[src/rtl/hwpe_stream_sync_fifo_pkg.sv]
// Shared HWPE-Stream types: FIFO flag bundle and FIFO occupancy state.
package hwpe_stream_package;

  // Pointer fields are fixed-width so the struct can live in a package; they are zero-extended.
  typedef struct packed {
    logic       empty;
    logic       full;
    logic [7:0] push_pointer;
    logic [7:0] pop_pointer;
  } flags_fifo_t;

  typedef enum logic [1:0] {
    EMPTY  = 2'd0,
    MIDDLE = 2'd1,
    FULL   = 2'd2
  } fifo_state_e;

endpackage

[src/rtl/hwpe_stream_sync_fifo_if.sv]
// HWPE-Stream valid/ready channel carrying data plus byte strobes.
interface hwpe_stream_intf_stream #(
  parameter int unsigned DATA_WIDTH = 32
);
  logic                    valid;
  logic                    ready;
  logic [DATA_WIDTH-1:0]   data;
  logic [DATA_WIDTH/8-1:0] strb;

  modport source (output valid, output data, output strb, input  ready);
  modport sink   (input  valid, input  data, input  strb, output ready);
endinterface

[src/rtl/hwpe_stream_sync_fifo_mem.sv]
// FIFO storage: one write port, one asynchronous read port; flip-flop or latch array.
module hwpe_stream_fifo_mem #(
  parameter int unsigned WIDTH      = 36,
  parameter int unsigned DEPTH      = 8,
  parameter int unsigned LATCH_FIFO = 0,
  localparam int unsigned AW        = $clog2(DEPTH)
) (
  input  logic             clk_i,
  input  logic             rst_ni,
  input  logic             we_i,
  input  logic [AW-1:0]    waddr_i,
  input  logic [WIDTH-1:0] wdata_i,
  input  logic [AW-1:0]    raddr_i,
  output logic [WIDTH-1:0] rdata_o
);

  if (LATCH_FIFO == 0) begin : g_ff
    logic [WIDTH-1:0] mem_q [DEPTH];

    always_ff @(posedge clk_i or negedge rst_ni) begin
      if (!rst_ni) begin
        mem_q <= '{default: '0};
      end else if (we_i) begin
        mem_q[waddr_i] <= wdata_i;
      end
    end

    assign rdata_o = mem_q[raddr_i];
  end else begin : g_latch
    logic [WIDTH-1:0] wdata_q;
    logic [DEPTH-1:0] we_q;
    logic [WIDTH-1:0] mem_l [DEPTH];

    // Write data is staged on the rising edge, then the selected latch opens in the low phase.
    always_ff @(posedge clk_i or negedge rst_ni) begin
      if (!rst_ni) begin
        wdata_q <= '0;
        we_q    <= '0;
      end else begin
        we_q <= '0;
        if (we_i) begin
          wdata_q        <= wdata_i;
          we_q[waddr_i]  <= 1'b1;
        end
      end
    end

    for (genvar i = 0; i < DEPTH; i++) begin : g_entry
      always_latch begin
        if (!clk_i && we_q[i]) begin
          mem_l[i] <= wdata_q;
        end
      end
    end

    assign rdata_o = mem_l[raddr_i];
  end

endmodule

[src/rtl/hwpe_stream_sync_fifo.sv]
// Synchronous HWPE-Stream FIFO, no fall-through. SVA checks under HWPE_STREAM_FIFO_ASSERTIONS_EN.
//   state  | meaning
//   EMPTY  | no words stored, pop_o.valid low
//   MIDDLE | 1 .. FIFO_DEPTH-1 words stored
//   FULL   | FIFO_DEPTH words stored, push_i.ready low
module hwpe_stream_sync_fifo
  import hwpe_stream_package::*;
#(
  parameter int unsigned DATA_WIDTH = 32,
  parameter int unsigned FIFO_DEPTH = 8,
  parameter int unsigned LATCH_FIFO = 0
) (
  input  logic                    clk_i,
  input  logic                    rst_ni,
  input  logic                    clear_i,
  output flags_fifo_t             flags_o,
  hwpe_stream_intf_stream.sink    push_i,
  hwpe_stream_intf_stream.source  pop_o
);

  localparam int unsigned AW     = $clog2(FIFO_DEPTH);
  localparam int unsigned STRB_W = DATA_WIDTH / 8;
  localparam logic [AW-1:0] PTR_ONE = AW'(1);

  fifo_state_e state_q, state_d;
  logic [AW-1:0] push_ptr_q, push_ptr_d;
  logic [AW-1:0] pop_ptr_q,  pop_ptr_d;
  logic          push_hs, pop_hs;
  logic [DATA_WIDTH+STRB_W-1:0] rdata;

  assign push_i.ready = (state_q != FULL);
  assign pop_o.valid  = (state_q != EMPTY);
  assign push_hs      = push_i.valid & push_i.ready;
  assign pop_hs       = pop_o.valid & pop_o.ready;

  always_ff @(posedge clk_i or negedge rst_ni) begin
    if (!rst_ni) begin
      state_q    <= EMPTY;
      push_ptr_q <= '0;
      pop_ptr_q  <= '0;
    end else begin
      state_q    <= state_d;
      push_ptr_q <= push_ptr_d;
      pop_ptr_q  <= pop_ptr_d;
    end
  end

  always_comb begin
    state_d    = state_q;
    push_ptr_d = push_ptr_q;
    pop_ptr_d  = pop_ptr_q;
    if (clear_i) begin
      state_d    = EMPTY;
      push_ptr_d = '0;
      pop_ptr_d  = '0;
    end else begin
      if (push_hs) push_ptr_d = push_ptr_q + PTR_ONE;
      if (pop_hs)  pop_ptr_d  = pop_ptr_q + PTR_ONE;
      unique case (state_q)
        EMPTY: begin
          if (push_hs) state_d = MIDDLE;
        end
        MIDDLE: begin
          if (push_hs && !pop_hs && (push_ptr_d == pop_ptr_q)) begin
            state_d = FULL;
          end else if (pop_hs && !push_hs && (pop_ptr_d == push_ptr_q)) begin
            state_d = EMPTY;
          end
        end
        FULL: begin
          if (pop_hs) state_d = MIDDLE;
        end
        default: state_d = EMPTY;
      endcase
    end
  end

  // A push coinciding with clear is dropped, so the array must not be written either.
  hwpe_stream_fifo_mem #(
    .WIDTH      (DATA_WIDTH + STRB_W),
    .DEPTH      (FIFO_DEPTH),
    .LATCH_FIFO (LATCH_FIFO)
  ) i_mem (
    .clk_i   (clk_i),
    .rst_ni  (rst_ni),
    .we_i    (push_hs & ~clear_i),
    .waddr_i (push_ptr_q),
    .wdata_i ({push_i.data, push_i.strb}),
    .raddr_i (pop_ptr_q),
    .rdata_o (rdata)
  );

  assign pop_o.data = rdata[DATA_WIDTH+STRB_W-1:STRB_W];
  assign pop_o.strb = rdata[STRB_W-1:0];

  assign flags_o.empty        = (state_q == EMPTY);
  assign flags_o.full         = (state_q == FULL);
  assign flags_o.push_pointer = 8'(push_ptr_q);
  assign flags_o.pop_pointer  = 8'(pop_ptr_q);

`ifdef HWPE_STREAM_FIFO_ASSERTIONS_EN
  if ((FIFO_DEPTH < 2) || ((FIFO_DEPTH & (FIFO_DEPTH - 1)) != 0)) begin : g_depth_check
    $error("FIFO_DEPTH must be a power of two and at least 2");
  end

  a_no_push_full: assert property (@(posedge clk_i) disable iff (!rst_ni)
    !(push_i.valid && push_i.ready && flags_o.full));

  a_no_pop_empty: assert property (@(posedge clk_i) disable iff (!rst_ni)
    !(pop_o.valid && pop_o.ready && flags_o.empty));

  a_push_stable: assert property (@(posedge clk_i) disable iff (!rst_ni)
    (push_i.valid && !push_i.ready) |=>
      (push_i.valid && $stable(push_i.data) && $stable(push_i.strb)));
`endif

endmodule

[src/flat_wrapper.sv]
// flat-port wrapper written by rule: the top's interface ports become plain ports
module hwpe_stream_sync_fifo_flat import hwpe_stream_package::*;
#(
  parameter int unsigned DATA_WIDTH = 32,
  parameter int unsigned FIFO_DEPTH = 8,
  parameter int unsigned LATCH_FIFO = 0
)
  (clk_i, rst_ni, clear_i, flags_o, push_i_valid, push_i_data, push_i_strb, push_i_ready, pop_o_valid, pop_o_data, pop_o_strb, pop_o_ready);
  hwpe_stream_intf_stream #(.DATA_WIDTH(DATA_WIDTH)) push_i_i ();
  hwpe_stream_intf_stream #(.DATA_WIDTH(DATA_WIDTH)) pop_o_i ();
  input  logic clk_i;
  input  logic rst_ni;
  input  logic clear_i;
  output flags_fifo_t flags_o;
  input wire logic [$bits(push_i_i.valid)-1:0] push_i_valid;
  input wire logic [$bits(push_i_i.data)-1:0] push_i_data;
  input wire logic [$bits(push_i_i.strb)-1:0] push_i_strb;
  output wire logic [$bits(push_i_i.ready)-1:0] push_i_ready;
  output wire logic [$bits(pop_o_i.valid)-1:0] pop_o_valid;
  output wire logic [$bits(pop_o_i.data)-1:0] pop_o_data;
  output wire logic [$bits(pop_o_i.strb)-1:0] pop_o_strb;
  input wire logic [$bits(pop_o_i.ready)-1:0] pop_o_ready;
  assign push_i_i.valid = push_i_valid;
  assign push_i_i.data = push_i_data;
  assign push_i_i.strb = push_i_strb;
  assign push_i_ready = push_i_i.ready;
  assign pop_o_valid = pop_o_i.valid;
  assign pop_o_data = pop_o_i.data;
  assign pop_o_strb = pop_o_i.strb;
  assign pop_o_i.ready = pop_o_ready;
  hwpe_stream_sync_fifo #(.DATA_WIDTH(DATA_WIDTH), .FIFO_DEPTH(FIFO_DEPTH), .LATCH_FIFO(LATCH_FIFO)) u_core (.clk_i(clk_i), .rst_ni(rst_ni), .clear_i(clear_i), .flags_o(flags_o), .push_i(push_i_i), .pop_o(pop_o_i));
endmodule
[config.mk]
export PLATFORM = ihp-sg13g2
export DESIGN_NAME = hwpe_stream_sync_fifo_flat
export DESIGN_NICKNAME = d
export VERILOG_FILES = /design/src/rtl/hwpe_stream_sync_fifo_pkg.sv /design/src/rtl/hwpe_stream_sync_fifo_if.sv /design/src/rtl/hwpe_stream_sync_fifo_mem.sv /design/src/rtl/hwpe_stream_sync_fifo.sv /design/src/flat_wrapper.sv
export SDC_FILE = /design/constraint.sdc
export NUM_CORES = 1
export LEC_CHECK = 0
export BUFFER_PORTS_ARGS = -buffer_cell sg13g2_buf_2
export CAP_MARGIN = 20
export CORE_ASPECT_RATIO = 1.4
export CORE_UTILIZATION = 40
export DETAILED_ROUTE_END_ITERATION = 16
export PLACE_DENSITY = 0.58
export SKIP_CTS_REPAIR_TIMING = 1
export SLEW_MARGIN = 20
export SYNTH_ARGS = -nofsm -noshare
export SYNTH_HDL_FRONTEND = slang
export SYNTH_HIERARCHICAL = 1
export SYNTH_SLANG_ARGS = --single-unit
export TNS_END_PERCENT = 50
[constraint.sdc]
create_clock -name clk_i -period 2.5 [get_ports clk_i]
set_clock_uncertainty 0.2 [all_clocks]
set_input_delay 0.25 -clock clk_i [delete_from_list [all_inputs] [get_ports clk_i]]
set_output_delay 0.25 -clock clk_i [all_outputs]
set_load 0.01 [all_outputs]
### Word-level counts from Yosys, hierarchy flattened

Cells that the tools add are included.

* flip-flop bits (word level): 296
* input bits: 41
* output and inout port bits: 56
* logic and storage cells: 58

* add/subtract/negate cells: 2
* $lt $le $gt $ge: 3
* equal/unequal tests: 8
* muxes and demuxes: 18
* bitwise operators: 6
* reduce and logical (&&, ||, !) cells: 10

Operators by type and width (number)
* 288-bit bitwise mux: 1
* 36-bit binary-select mux with 3-bit select: 1
* 36-bit demux with 3-bit select: 1
* 36-bit 2-to-1 mux: 3
* 3-bit 2-to-1 mux: 6
* 2-bit 2-to-1 mux: 5
* 4-bit greater-or-equal comparator (second input constant): 2
* 3-bit NOT with 4-bit output: 2
* 3-bit by 1-bit adder with 3-bit output (second input constant): 2
* 3-bit equality test: 2
* 3-bit by 2-bit != test with 1-bit output (second input constant): 2
* 2-bit one-hot mux with 3 select lines: 1
* 1-bit logical AND: 5
* 4-bit by 1-bit < comparator with 1-bit output (second input constant): 1
* 4-bit by 2-bit != test with 1-bit output (second input constant): 1
* 1-bit AND: 3
* 3-bit AND reduction: 1
* 2-bit by 1-bit equality test with 1-bit output (second input constant): 1
* 2-bit equality test (second input constant): 1
* 1-bit logical NOT: 2
* 2-bit logical NOT: 1
* 2-bit != test (second input constant): 1
* 2-bit nonzero test: 1
* 1-bit NOT: 1

### Depth between registers and ports, before layout

Gate-level depths: netlist of the first run.

* depth in word-level cells: 10
* gate-level depth with buffers: 9
* depth with buffers taken out: 7

### Cells and area by module

Netlist of the first run, hierarchy kept.

By module, submodules not included
* hwpe_stream_fifo_mem: instances 1, cells each 786, area each 24244.0 um2, sequential area each 14108.8 um2
* hwpe_stream_sync_fifo: instances 1, cells each 76, area each 1034.1 um2, sequential area each 391.9 um2

### Worst setup path before layout of the first run

Ideal clock, no wire load.

* path type: register -> register
* start point: register u_core.state_q[1]
* end point: register u_core/i_mem/g_ff.mem_q[41] (netlist name)
* setup time: 0.122 ns
* arrival time: 1.178 ns
* data required time: 2.178 ns
* slack: 1.000 ns
* cell stages (with the launch flop): 10
* path buffers: 2
* period minus slack after synthesis: 1.500 ns
* cell sequence: dfrbpq_1 -> nor2b_2 -> inv_1 -> nand2_1 -> nor2_1 -> nand2b_2 -> nor2_1 -> buf_8 -> buf_8 -> mux2_1

* cells in the longest elaborated chain, start to end: 3

RTL lines
* start, declared: line hwpe_stream_sync_fifo.sv:25 `fifo_state_e state_q, state_d;`
* start signal, assigned: line hwpe_stream_sync_fifo.sv:42 `state_q <= state_d;`
* 2-bit != test: line hwpe_stream_sync_fifo.sv:31 `assign push_i.ready = (state_q != FULL);`
* named net push_i_ready: line flat_wrapper.sv:18 `output wire logic [$bits(push_i_i.ready)-1:0] push_i_ready;`
* 1-bit AND: line hwpe_stream_sync_fifo.sv:33 `assign push_hs = push_i.valid & push_i.ready;`
* 1-bit AND: line hwpe_stream_sync_fifo.sv:86 `.we_i (push_hs & ~clear_i),`
* end signal, assigned by index: line hwpe_stream_sync_fifo_mem.sv:24 `mem_q[waddr_i] <= wdata_i;`
* end, declared: line hwpe_stream_sync_fifo_mem.sv:18 `logic [WIDTH-1:0] mem_q [DEPTH];`

The timed path passes the listed nets, and every way through them passes these cells.
A chain may end at the register's enable or synchronous reset.

### Final worst setup path of the first run

* start point: register u_core.state_q[1]
* end point: register u_core/i_mem/g_ff.mem_q[150] (netlist name)

* cells in the longest elaborated chain, start to end: 3

RTL lines (line)
* 2-bit != test: hwpe_stream_sync_fifo.sv:31
* 1-bit AND: hwpe_stream_sync_fifo.sv:33
* 1-bit AND: hwpe_stream_sync_fifo.sv:86

Every way passes these cells.

==> flow_metrics.env, run 1 <==
export IMPL_metal3_usage_pct=11.8
export IMPL_period_share_pct=85.0
export IMPL_post_route_util_pct=44.8
export IMPL_pin_count=97
export IMPL_required_ps=2440
export IMPL_pwr_share_seq_pct=57.7
export IMPL_crit_start="u_core/state_q[1]$_DFFE_PN0P_"
export IMPL_insertion_delay_ps=270
export IMPL_hold_viol_final=0
export IMPL_final_antenna_net_count=0
export IMPL_die_area_um2=82300
export IMPL_grt_pass1_vias=8495
export IMPL_fin_hold_ws_ps=37.1
export IMPL_r2r_start="u_core/state_q[1]$_DFFE_PN0P_"
export IMPL_grt_overflow=0
export IMPL_end_kind="register"
export IMPL_synth_avg_cell_area_um2=29.3
export IMPL_worst_pin_slew_ps=457
export IMPL_drt_pass1_iterations=4
export IMPL_place_congestion=0.475
export IMPL_max_slew_margin_pct=81.8
export IMPL_max_freq_mhz=471
export IMPL_rsz0062_at_grt="no"
export IMPL_nets=1083
export IMPL_ys_types=33
export IMPL_finalSetupViolations=0
export IMPL_synth_cells=862
export IMPL_p_int_mw=11.2
export IMPL_period_minus_slack_ps=2120
export IMPL_die_h_um=332
export IMPL_ys_warn_count=5
export IMPL_grt_pass1_wl_um=66600
export IMPL_critical_path_class="reg -> reg"
export IMPL_path_clk_slew_ps=20
export IMPL_drc_errors=0
export IMPL_final_layout_size_suffix_gt1_share_pct=18.3
export IMPL_synth_seq_area_share_pct=57.4
export IMPL_area_delta_synth_final_pct=10.8
export IMPL_dpl_hpwl_um=31800
export IMPL_crit_arrival_ps=2070
export IMPL_p_leak_nw=2380
export IMPL_tritoncts="done"
export IMPL_start_util_pct=40.4
export IMPL_status="finished clean"
export IMPL_antenna_found_initial=0
export IMPL_switching_share_pct=16.3
export IMPL_tns_ps=0
export IMPL_worst_path_max_fanout=7
export IMPL_portBuffers=86
export IMPL_synth_area_um2=25300
export IMPL_worst_setup_path_start_kind="register"
export IMPL_p_sw_mw=2.19
export IMPL_core_area_um2=62600
export IMPL_grt_start_max_net_pins=9
export IMPL_cts_buffers_inserted=46
export IMPL_antenna_cells=0
export IMPL_combPwrFrac_pct=10.5
export IMPL_htreeDepth=3
export IMPL_report_final_slew_viol_count=0
export IMPL_busiest_layer="Metal2"
export IMPL_die_w_um=247
export IMPL_vias_per_cell=7.09
export IMPL_worstHoldStart="push_i_data[26]"
export IMPL_p_clk_share_pct=31.8
export IMPL_root_buffer="buf_16"
export IMPL_drv_cap=0
export IMPL_drv_fanout=0
export IMPL_p_per_area_nw_per_um2=479
export IMPL_metal2_usage_pct=16.9
export IMPL_drtIter0Drc=261
export IMPL_routed_wl_um=44300
export IMPL_vias=7390
export IMPL_clkSinkCount=296
export IMPL_avgRoutedWirePerCell_um=42.4
export IMPL_cts_buffer_depth=3
export IMPL_synth_seq_cells=296
export IMPL_metal4_usage_pct=0
export IMPL_n_tap_cell=0
export IMPL_hold_path_class="in -> reg"
export IMPL_grt_usage_pct=7.08
export IMPL_ir_worst_vdd_mv=3.90
export IMPL_rows=78
==> cell families after synthesis <==
| family | synth area share (%) |
|---|---|
| buf+inv | 5.79 |
| other cells | 0.0287 |
| simple gates | 1.54 |
| flops | 57.4 |
| mux | 34.4 |
| xor+xnor | 0.402 |
| compound gates | 0.502 |
==> placed cells by master, fill, tap and decap left out, drive strengths merged, types with 5 or more instances in the layout <==
| cell | count |
|---|---|
| a21oi | 5 |
| buf | 271 |
| dfrbpq | 296 |
| inv | 6 |
| mux2 | 326 |
| mux4 | 72 |
| nand2 | 8 |
| nor2 | 17 |
| tielo | 10 |
==> power groups by stage <==
stage / combinational [mW] / clock [mW] / sequential, mW
after global routing: 1.53 / 4.46 / 7.81
after floorplan: 1.04 / 0 / 7.69
after detailed placement: 1.43 / 0 / 7.80
after global placement: 1.42 / 0 / 7.79
final: 1.41 / 4.26 / 7.75
after CTS: 1.44 / 4.30 / 7.75
==> Yosys cell counts, drive strengths merged <==
library cell	n	area [um2]
inv	6	32.7
mux2	326	5950
xor2	3	43.5
and2	1	9.07
nand3b	2	25.4
nor3	2	18.1
nand2	8	65.3
nand2b	4	47.2
nand3	4	36.3
dfrbpq	296	14500
o21ai	4	36.3
tielo	1	7.26
a22oi	2	21.7
or2	1	9.07
a21o	1	12.7
xnor2	4	58.1
a21oi	5	56.2
or4	1	14.5
mux4	72	2740
nand4	1	10.9
nor2	17	131
nor2b	2	21.8
buf	99	1430
==> flip-flops by register name, indices dropped and copies added (netlist names) <==
register / cells
u_core/i_mem/g_ff.mem_q: 288
u_core/pop_ptr_q: 3
u_core/state_q: 2
u_core/push_ptr_q: 3
==> critical path: stages, from the launching register on <==
cell	delay (ps)
dfrbpq_1	220
nor2b_2	140
inv_1	100
nand2_1	110
nor2_1	190
nand2_2	100
nor2_1	340
buf_2	220
buf_1	190
mux2_1	200
==> through the flow <==
stage	total power [mW]	cell area (um2)	setup slack (ps)	std cells
after floorplan	8.74	25300	1000	871
after global placement	9.22	25800	401	994
after detailed placement	9.23	25800	340	994
after CTS	13.5	28000	313	1043
after global routing	13.8	28000	175	1043
final	13.4	28000	375	1043
==> layer usage <==
layer   part of all wire (%)  up-vias  routed length (um)
Metal5                     0        -                   0
Metal4                  0.12        0                  53
Metal1                     -     3820                   -
Metal2                    53     3555               23500
Metal3                    47       15               20700
==> area by class of cell <==
cell class | count | area (um2)
inverters | 6 | 32.7
tie cells | 10 | 72.6
fillers | 3389 | 34500
multi-input cells | 460 | 9310
clock buffers | 49 | 2220
flip-flops and latches | 296 | 14500
repair buffers | 222 | 1880
==> path summary, 6_finish.rpt <==
kind | to | cells after the start | slack [ps]
setup / recovery | u_core/i_mem/g_ff.mem_q[150]$_DFFE_PN0P_ | 9 | 380
hold / removal | u_core/i_mem/g_ff.mem_q[174]$_DFFE_PN0P_ | 2 | 40
setup reg to reg | u_core/i_mem/g_ff.mem_q[150]$_DFFE_PN0P_ | 9 | 380
hold reg to reg | u_core/i_mem/g_ff.mem_q[73]$_DFFE_PN0P_ | 1 | 110
max in group asynchronous | u_core/i_mem/g_ff.mem_q[90]$_DFFE_PN0P_ | 4 | 1300
min in group asynchronous | u_core/i_mem/g_ff.mem_q[1]$_DFFE_PN0P_ | 1 | 50
Note: power is estimated with default switching activity, not from simulation.
==> run 2, diff against run 1 <==
--- a/config.mk
+++ b/config.mk
@@ -5,12 +5,13 @@
 export SDC_FILE = /design/constraint.sdc
 export NUM_CORES = 1
 export LEC_CHECK = 0
+export ABC_AREA = 1
 export BUFFER_PORTS_ARGS = -buffer_cell sg13g2_buf_2
 export CAP_MARGIN = 20
 export CORE_ASPECT_RATIO = 1.4
 export CORE_UTILIZATION = 40
 export DETAILED_ROUTE_END_ITERATION = 16
-export PLACE_DENSITY = 0.58
+export PLACE_DENSITY = 0.6
 export SKIP_CTS_REPAIR_TIMING = 1
 export SLEW_MARGIN = 20
 export SYNTH_ARGS = -nofsm -noshare
==> constraint.sdc (replaced) <==
create_clock -name clk_i -period 1.9 [get_ports clk_i]
set_clock_uncertainty 0.2 [all_clocks]
set_input_delay 0.19 -clock clk_i [delete_from_list [all_inputs] [get_ports clk_i]]
set_output_delay 0.19 -clock clk_i [all_outputs]
set_load 0.01 [all_outputs]
==> run 2 against run 1 <==
  * Global-route usage rose by 0.88 points
  * Clock power is 32% higher
  * Sequential share of layout area fell by 6.1 points
  * Power rose by 34%
  * Critical path type is now reg -> out
  * Utilization shrank 0.11 points
==> flow_metrics.env, run 2 <==
export IMPL_status="finished clean"
export IMPL_max_freq_mhz=574
export IMPL_cts_buffers_inserted=46
export IMPL_p_int_mw=14.5
export IMPL_report_final_slew_viol_count=0
export IMPL_core_area_um2=71100
export IMPL_pin_count=97
export IMPL_finalSetupViolations=0
export IMPL_synth_seq_cells=296
export IMPL_vias=12843
export IMPL_drc_errors=0
export IMPL_dpl_hpwl_um=41800
export IMPL_period_share_pct=91.6
export IMPL_drtIter0Drc=574
export IMPL_clkSinkCount=296
export IMPL_synth_compound_area_share_pct=10.3
export IMPL_power_mw=17.9
export IMPL_crit_chain="buf_8 > buf_2 > buf_2 > nand2_1 > nand3_1 > nand2_1 > nand2_1 > nand2_1 > buf_2"
export IMPL_n_tap_cell=0
export IMPL_synth_comb_area_leader="simple AND/OR/NAND/NOR gates"
export IMPL_ys_warn_count=5
export IMPL_drt_pass1_iterations=5
export IMPL_insertion_delay_ps=270
export IMPL_p_per_area_nw_per_um2=564
export IMPL_synth_cells=1947
export IMPL_routed_wl_um=55700
export IMPL_p_leak_nw=2610
export IMPL_drv_cap=0
export IMPL_cts_buffer_depth=3
export IMPL_place_congestion=0.492
export IMPL_hold_viol_final=0
export IMPL_tritoncts="done"
export IMPL_avgRoutedWirePerCell_um=24.8
export IMPL_path_clk_slew_ps=30
export IMPL_start_util_pct=40.6
export IMPL_synth_area_top_cells="dfrbpq_1, nand2_1, o21ai_1"
export IMPL_grt_start_max_net_pins=9
export IMPL_grt_usage_pct=7.97
export IMPL_p_sw_mw=3.47
export IMPL_synth_area_leader_cell="dfrbpq_1"
export IMPL_post_route_util_pct=44.7
export IMPL_postLayoutSetupSlackWorst_ps=159
export IMPL_post_place_ws_ps=77.1
export IMPL_synth_avg_cell_area_um2=14.8
export IMPL_dp_cells=2186
export IMPL_vias_per_cell=5.73
export IMPL_period_minus_slack_ps=1740
export IMPL_grt_overflow=0
export IMPL_nets=2281
export IMPL_synth_top_area_share_pct=50.3
export IMPL_antenna_found_initial=0
export IMPL_ys_types=27
export IMPL_combPwrFrac_pct=12.3
export IMPL_htreeDepth=3
export IMPL_synth_simple_area_share_pct=25.7
export IMPL_end_kind="output port"
export IMPL_die_area_um2=92300
export IMPL_rows=83
export IMPL_antenna_cells=0
export IMPL_layoutNonFillerInstCount=2241
export IMPL_synth_seq_area_share_pct=50.3
export IMPL_r2r_setup_slack_ps=210
export IMPL_worst_setup_path_start_kind="register"
export IMPL_synth_mux_area_share_pct=0
export IMPL_switching_share_pct=19.4
export IMPL_required_ps=1510
export IMPL_p_clk_share_pct=31.4
export IMPL_max_slew_margin_pct=89.9
export IMPL_pwr_share_seq_pct=56.3
export IMPL_final_antenna_net_count=0
export IMPL_hold_path_class="in -> reg"
export IMPL_yosysMostFrequentCell="nand2_1"
export IMPL_final_layout_size_suffix_gt1_share_pct=10.8
export IMPL_worst_path_max_fanout=8
export IMPL_ir_worst_vdd_mv=14.3
export IMPL_largest_reg_flops=288
export IMPL_die_w_um=262
export IMPL_ys_flop_type="dfrbpq_1"
export IMPL_die_h_um=353
export IMPL_final_cell_mix="nand2_1, dfrbpq_1, o21ai_1"
export IMPL_synth_xor_area_share_pct=0.151
export IMPL_cp_common_cell="nand2_1"
export IMPL_worst_pin_slew_ps=253
export IMPL_root_buffer="buf_16"
export IMPL_area_delta_synth_final_pct=10.2
export IMPL_final_common_cell="nand2_1"
export IMPL_regMostFlops="u_core/i_mem/g_ff.mem_q"
export IMPL_grt_pass1_vias=12946
export IMPL_top_regs="u_core/i_mem/g_ff.mem_q x288, u_core/pop_ptr_q x3, u_core/push_ptr_q x3"
export IMPL_synthTopCellsByCount="nand2_1, dfrbpq_1, o21ai_1"
export IMPL_synth_area_um2=28800
export IMPL_crit_arrival_ps=1350
export IMPL_critical_path_max_stage_delay_ps=260
export IMPL_portBuffers=86
export IMPL_drv_fanout=0
export IMPL_critical_path_class="reg -> out"
export IMPL_critical_path_slowest_cell="dfrbpq_2"
export IMPL_grt_pass1_wl_um=86500
==> run 2: cell types whose count changed in the layout (fill, tap and decap cells not counted), moves of 36 or more <==
| cell | delta |
|---|---|
| nand3_1 | +78 |
| nand2_1 | +660 |
| buf_1 | +84 |
| a21oi_1 | +70 |
| mux2_1 | -309 |
| nor2_1 | +65 |
| nor2b_1 | +36 |
| nand2b_1 | +70 |
| o21ai_1 | +250 |
| mux4_1 | -72 |
| inv_1 | +222 |
==> run 2: power groups by stage <==
stage          Clock (mW)  Combinational [mW]  Sequential [mW]
2_1_floorplan           0                1.51             10.0
3_3_place_gp            0                2.17             10.1
3_5_place_dp            0                2.22             10.2
4_1_cts              5.69                2.23             10.1
5_1_grt              5.90                2.53             10.2
6_report             5.63                2.21             10.1
==> run 2: worst paths after layout <==
kind / startpoint / to / cells past startpoint
worst max-delay path: u_core/pop_ptr_q[2]$_DFF_PN0_ / pop_o_data[26] / 9
worst min-delay path: push_i_data[2] / u_core/i_mem/g_ff.mem_q[6]$_DFFE_PN0P_ / 3
worst max register to register: u_core/state_q[0]$_DFFE_PN0P_ / u_core/i_mem/g_ff.mem_q[195]$_DFFE_PN0P_ / 11
worst min register to register: u_core/i_mem/g_ff.mem_q[143]$_DFFE_PN0P_ / u_core/i_mem/g_ff.mem_q[143]$_DFFE_PN0P_ / 2
max in group asynchronous: rst_ni / u_core/i_mem/g_ff.mem_q[156]$_DFFE_PN0P_ / 4
min in group asynchronous: rst_ni / u_core/push_ptr_q[2]$_DFF_PN0_ / 1
==> run 2: kinds of logic (layout without fill, tap and decap cells) <==
group	count (synthesis)	in the layout
other	1	10
AO/OA/AOI/OAI	327	327
XOR/XNOR	3	3
flip-flops	296	296
buffers and inverters	359	644
AND/OR/NAND/NOR	961	961
==> run 2: worst max-delay path: cells and delay by family (launching register included) <==
family	cells	cell delay [ps]
and+or+nand+nor	5	320
buffers and inverters	4	500
DFF	1	260
==> run 2: final cells by class <==
cell class                      count  area (um2)
Clock buffer                       49        2220
Fill cell                        4423       39300
Inverter                          232        1290
Multi-Input combinational cell   1291       10400
Sequential cell                   296       14500
Tie cell                           10        72.6
Timing Repair Buffer              363        3240
==> run 2: per-stage QoR <==
step / TNS [ps] / area [um2] / hold WS (ps)
after floorplan: 0 / 28900 / 42.7
after global placement: 0 / 29400 / 74.4
after detailed placement: 0 / 29400 / 79.4
after CTS: -1560 / 31600 / -162
after global routing: -0.849 / 31800 / 4.15
final: 0 / 31800 / 40.6
==> run 2: metal layers <==
layer   vias up  wire (um)  track usage (%)
Metal1     6837          -                -
Metal2     5818      30200             20.2
Metal3      188      24300             12.4
Metal4        0       1180                0
Metal5        -          0                0
==> run 3, diff against run 2 <==
--- a/config.mk
+++ b/config.mk
@@ -8,7 +8,7 @@
 export ABC_AREA = 1
 export BUFFER_PORTS_ARGS = -buffer_cell sg13g2_buf_2
 export CAP_MARGIN = 20
-export CORE_ASPECT_RATIO = 1.4
+export CORE_ASPECT_RATIO = 1.1
 export CORE_UTILIZATION = 40
 export DETAILED_ROUTE_END_ITERATION = 16
 export PLACE_DENSITY = 0.6
==> run 3 against run 2 <==
  * Maximum frequency fell by 3.4%
  * Sequential share of layout area barely moved
  * Worst hold slack got worse by 6.9 ps
  * Final cell count fell by 0.58%
  * Die area fell by 0.27%
  * Wire length fell by 0.73%
  * Register-to-register slack got worse by 70 ps
  * Non-clock buffer count fell by 13
  * Via count fell by 0.47%
  * Utilization fell by 0.23 points
  * Critical path type is now in -> reg
==> flow_metrics.env, run 3 (synthesized netlist as in run 2, its figures left out) <==
export IMPL_status="finished clean"
export IMPL_final_antenna_net_count=0
export IMPL_nFillCells=4435
export IMPL_critical_path_slowest_cell="dlygate4sd3_1"
export IMPL_pin_count=97
export IMPL_hold_viol_final=0
export IMPL_final_common_cell="nand2_1"
export IMPL_rows=74
export IMPL_drtIter0Drc=565
export IMPL_max_slew_margin_pct=89.6
export IMPL_root_buffer="buf_16"
export IMPL_max_freq_mhz=555
export IMPL_rsz0062_at_grt="yes"
export IMPL_regMostFlops="u_core/i_mem/g_ff.mem_q"
export IMPL_final_layout_size_suffix_gt1_share_pct=11.1
export IMPL_start_util_pct=40.4
export IMPL_layoutNonFillerInstCount=2228
export IMPL_crit_arrival_ps=1730
export IMPL_die_area_um2=92100
export IMPL_routed_wl_um=55300
export IMPL_grt_overflow=0
export IMPL_critical_path_class="in -> reg"
export IMPL_period_minus_slack_ps=1800
export IMPL_worst_setup_path_start_kind="input pin"
export IMPL_top_regs="u_core/i_mem/g_ff.mem_q x288, u_core/pop_ptr_q x3, u_core/push_ptr_q x3"
export IMPL_clkSinkCount=296
export IMPL_cp_common_cell="inv_1"
export IMPL_nets=2268
export IMPL_largest_reg_flops=288
export IMPL_required_ps=1830
export IMPL_finalSetupViolations=0
export IMPL_drc_errors=0
export IMPL_hold_path_class="in -> async"
export IMPL_worst_pin_slew_ps=261
export IMPL_worst_path_max_fanout=8
export IMPL_crit_chain="dlygate4sd3_1 > buf_2 > inv_1 > nor2_1 > inv_1 > nor2_2 > nor2b_2 > buf_8 > nand2b_2 > buf_4 > buf_1 > o21ai_1"
export IMPL_drv_fanout=0
export IMPL_ir_worst_vdd_mv=21.2
export IMPL_period_share_pct=94.8
export IMPL_dp_cells=2170
export IMPL_die_w_um=291
export IMPL_avgRoutedWirePerCell_um=24.8
export IMPL_drt_pass1_iterations=5
export IMPL_grt_start_max_net_pins=9
export IMPL_insertion_delay_ps=270
export IMPL_report_final_slew_viol_count=0
export IMPL_area_delta_synth_final_pct=10.1
export IMPL_vias=12782
export IMPL_p_leak_nw=2630
export IMPL_die_h_um=317
export IMPL_dpl_hpwl_um=41000
export IMPL_core_area_um2=71400
export IMPL_htreeDepth=3
export IMPL_cts_buffers_inserted=46
export IMPL_path_clk_slew_ps=20
export IMPL_wl_metal2_um=29000
export IMPL_p_per_area_nw_per_um2=565
export IMPL_final_area_um2=31700
export IMPL_place_congestion=0.507
export IMPL_cts_buffer_depth=3
export IMPL_grt_usage_pct=7.90
export IMPL_vias_per_cell=5.74
export IMPL_antenna_found_initial=0
export IMPL_grt_pass1_wl_um=87200
export IMPL_final_cell_mix="nand2_1, dfrbpq_1, o21ai_1"
export IMPL_routed_wl_metal4_um=679
export IMPL_n_tap_cell=0
export IMPL_metal3_length_um=25500
export IMPL_antenna_cells=0
export IMPL_portBuffers=86
export IMPL_end_kind="register"
export IMPL_grt_pass1_vias=13306
export IMPL_critical_path_max_stage_delay_ps=350
export IMPL_place_area_um2=29300
export IMPL_tritoncts="done"
export IMPL_drv_cap=0
## run 3: cell count changes in the layout (fill, tap and decap cells not counted), sizes merged
| cell | change |
|---|---|
| buf | -13 |
## run 3: report_power, final
part / internal [mW] / total (mW) / switching (mW)
clock network: 3.75 / 5.64 / 1.89
registers: 9.76 / 10.1 / 0.321
logic: 0.939 / 2.21 / 1.27
total: 14.4 / 17.9 / 3.48
## run 3: cell type report
cell class                 count  area [um2]  area share [%]
sequential                   296       14500            45.7
multi-input combinational   1291       10400            32.8
timing repair buffer         350        3240            10.2
clock buffer                  49        2220            7.00
inverter                     232        1290            4.07
tie                           10        72.6           0.229
## run 3: layer usage
layer	vias to the layer above	track usage, %	part of all wire, %
Metal2	5851	18.8	53
Metal1	6790	-	-
Metal5	-	0	0.12
Metal3	136	13.3	46
Metal4	5	0	1.2
## run 3: final timing paths
path                            slack, ps  cells past startpoint                                startpoint                                       end
worst min register to register         80                      2  u_core/i_mem/g_ff.mem_q[163]$_DFFE_PN0P_  u_core/i_mem/g_ff.mem_q[163]$_DFFE_PN0P_
min in group clk_i                     40                      3                           push_i_data[28]   u_core/i_mem/g_ff.mem_q[32]$_DFFE_PN0P_
worst max register to register        140                     12             u_core/state_q[0]$_DFFE_PN0P_   u_core/i_mem/g_ff.mem_q[65]$_DFFE_PN0P_
worst max-delay path                  100                     12                              push_i_valid   u_core/i_mem/g_ff.mem_q[65]$_DFFE_PN0P_
max in group asynchronous             810                      5                                    rst_ni   u_core/i_mem/g_ff.mem_q[73]$_DFFE_PN0P_
worst min-delay path                   30                      1                                    rst_ni  u_core/i_mem/g_ff.mem_q[109]$_DFFE_PN0P_
## run 3: metrics by stage
| step | util (%) | setup TNS [ps] | setup slack, ps | hold slack [ps] | total power [mW] |
|---|---|---|---|---|---|
| 6_report | 44.4 | 0 | 98.1 | 33.7 | 17.9 |
| 5_1_grt | 44.4 | -1.96 | -1.13 | 0.464 | 18.6 |
| 4_1_cts | 44.1 | -812 | -84.5 | -139 | 18.0 |
| 3_5_place_dp | 41.0 | 0 | 92.6 | 79.5 | 12.3 |
| 3_3_place_gp | 41.0 | 0 | 127 | 75.2 | 12.3 |
| 2_1_floorplan | - | 0 | 457 | 42.7 | 11.6 |
## run 3: critical path, delay by kind of cell
family                 cells  cell delay (ps)
AOI/OAI and AO/OA          1              120
buffers and inverters      7              970
and+or+nand+nor            4              450
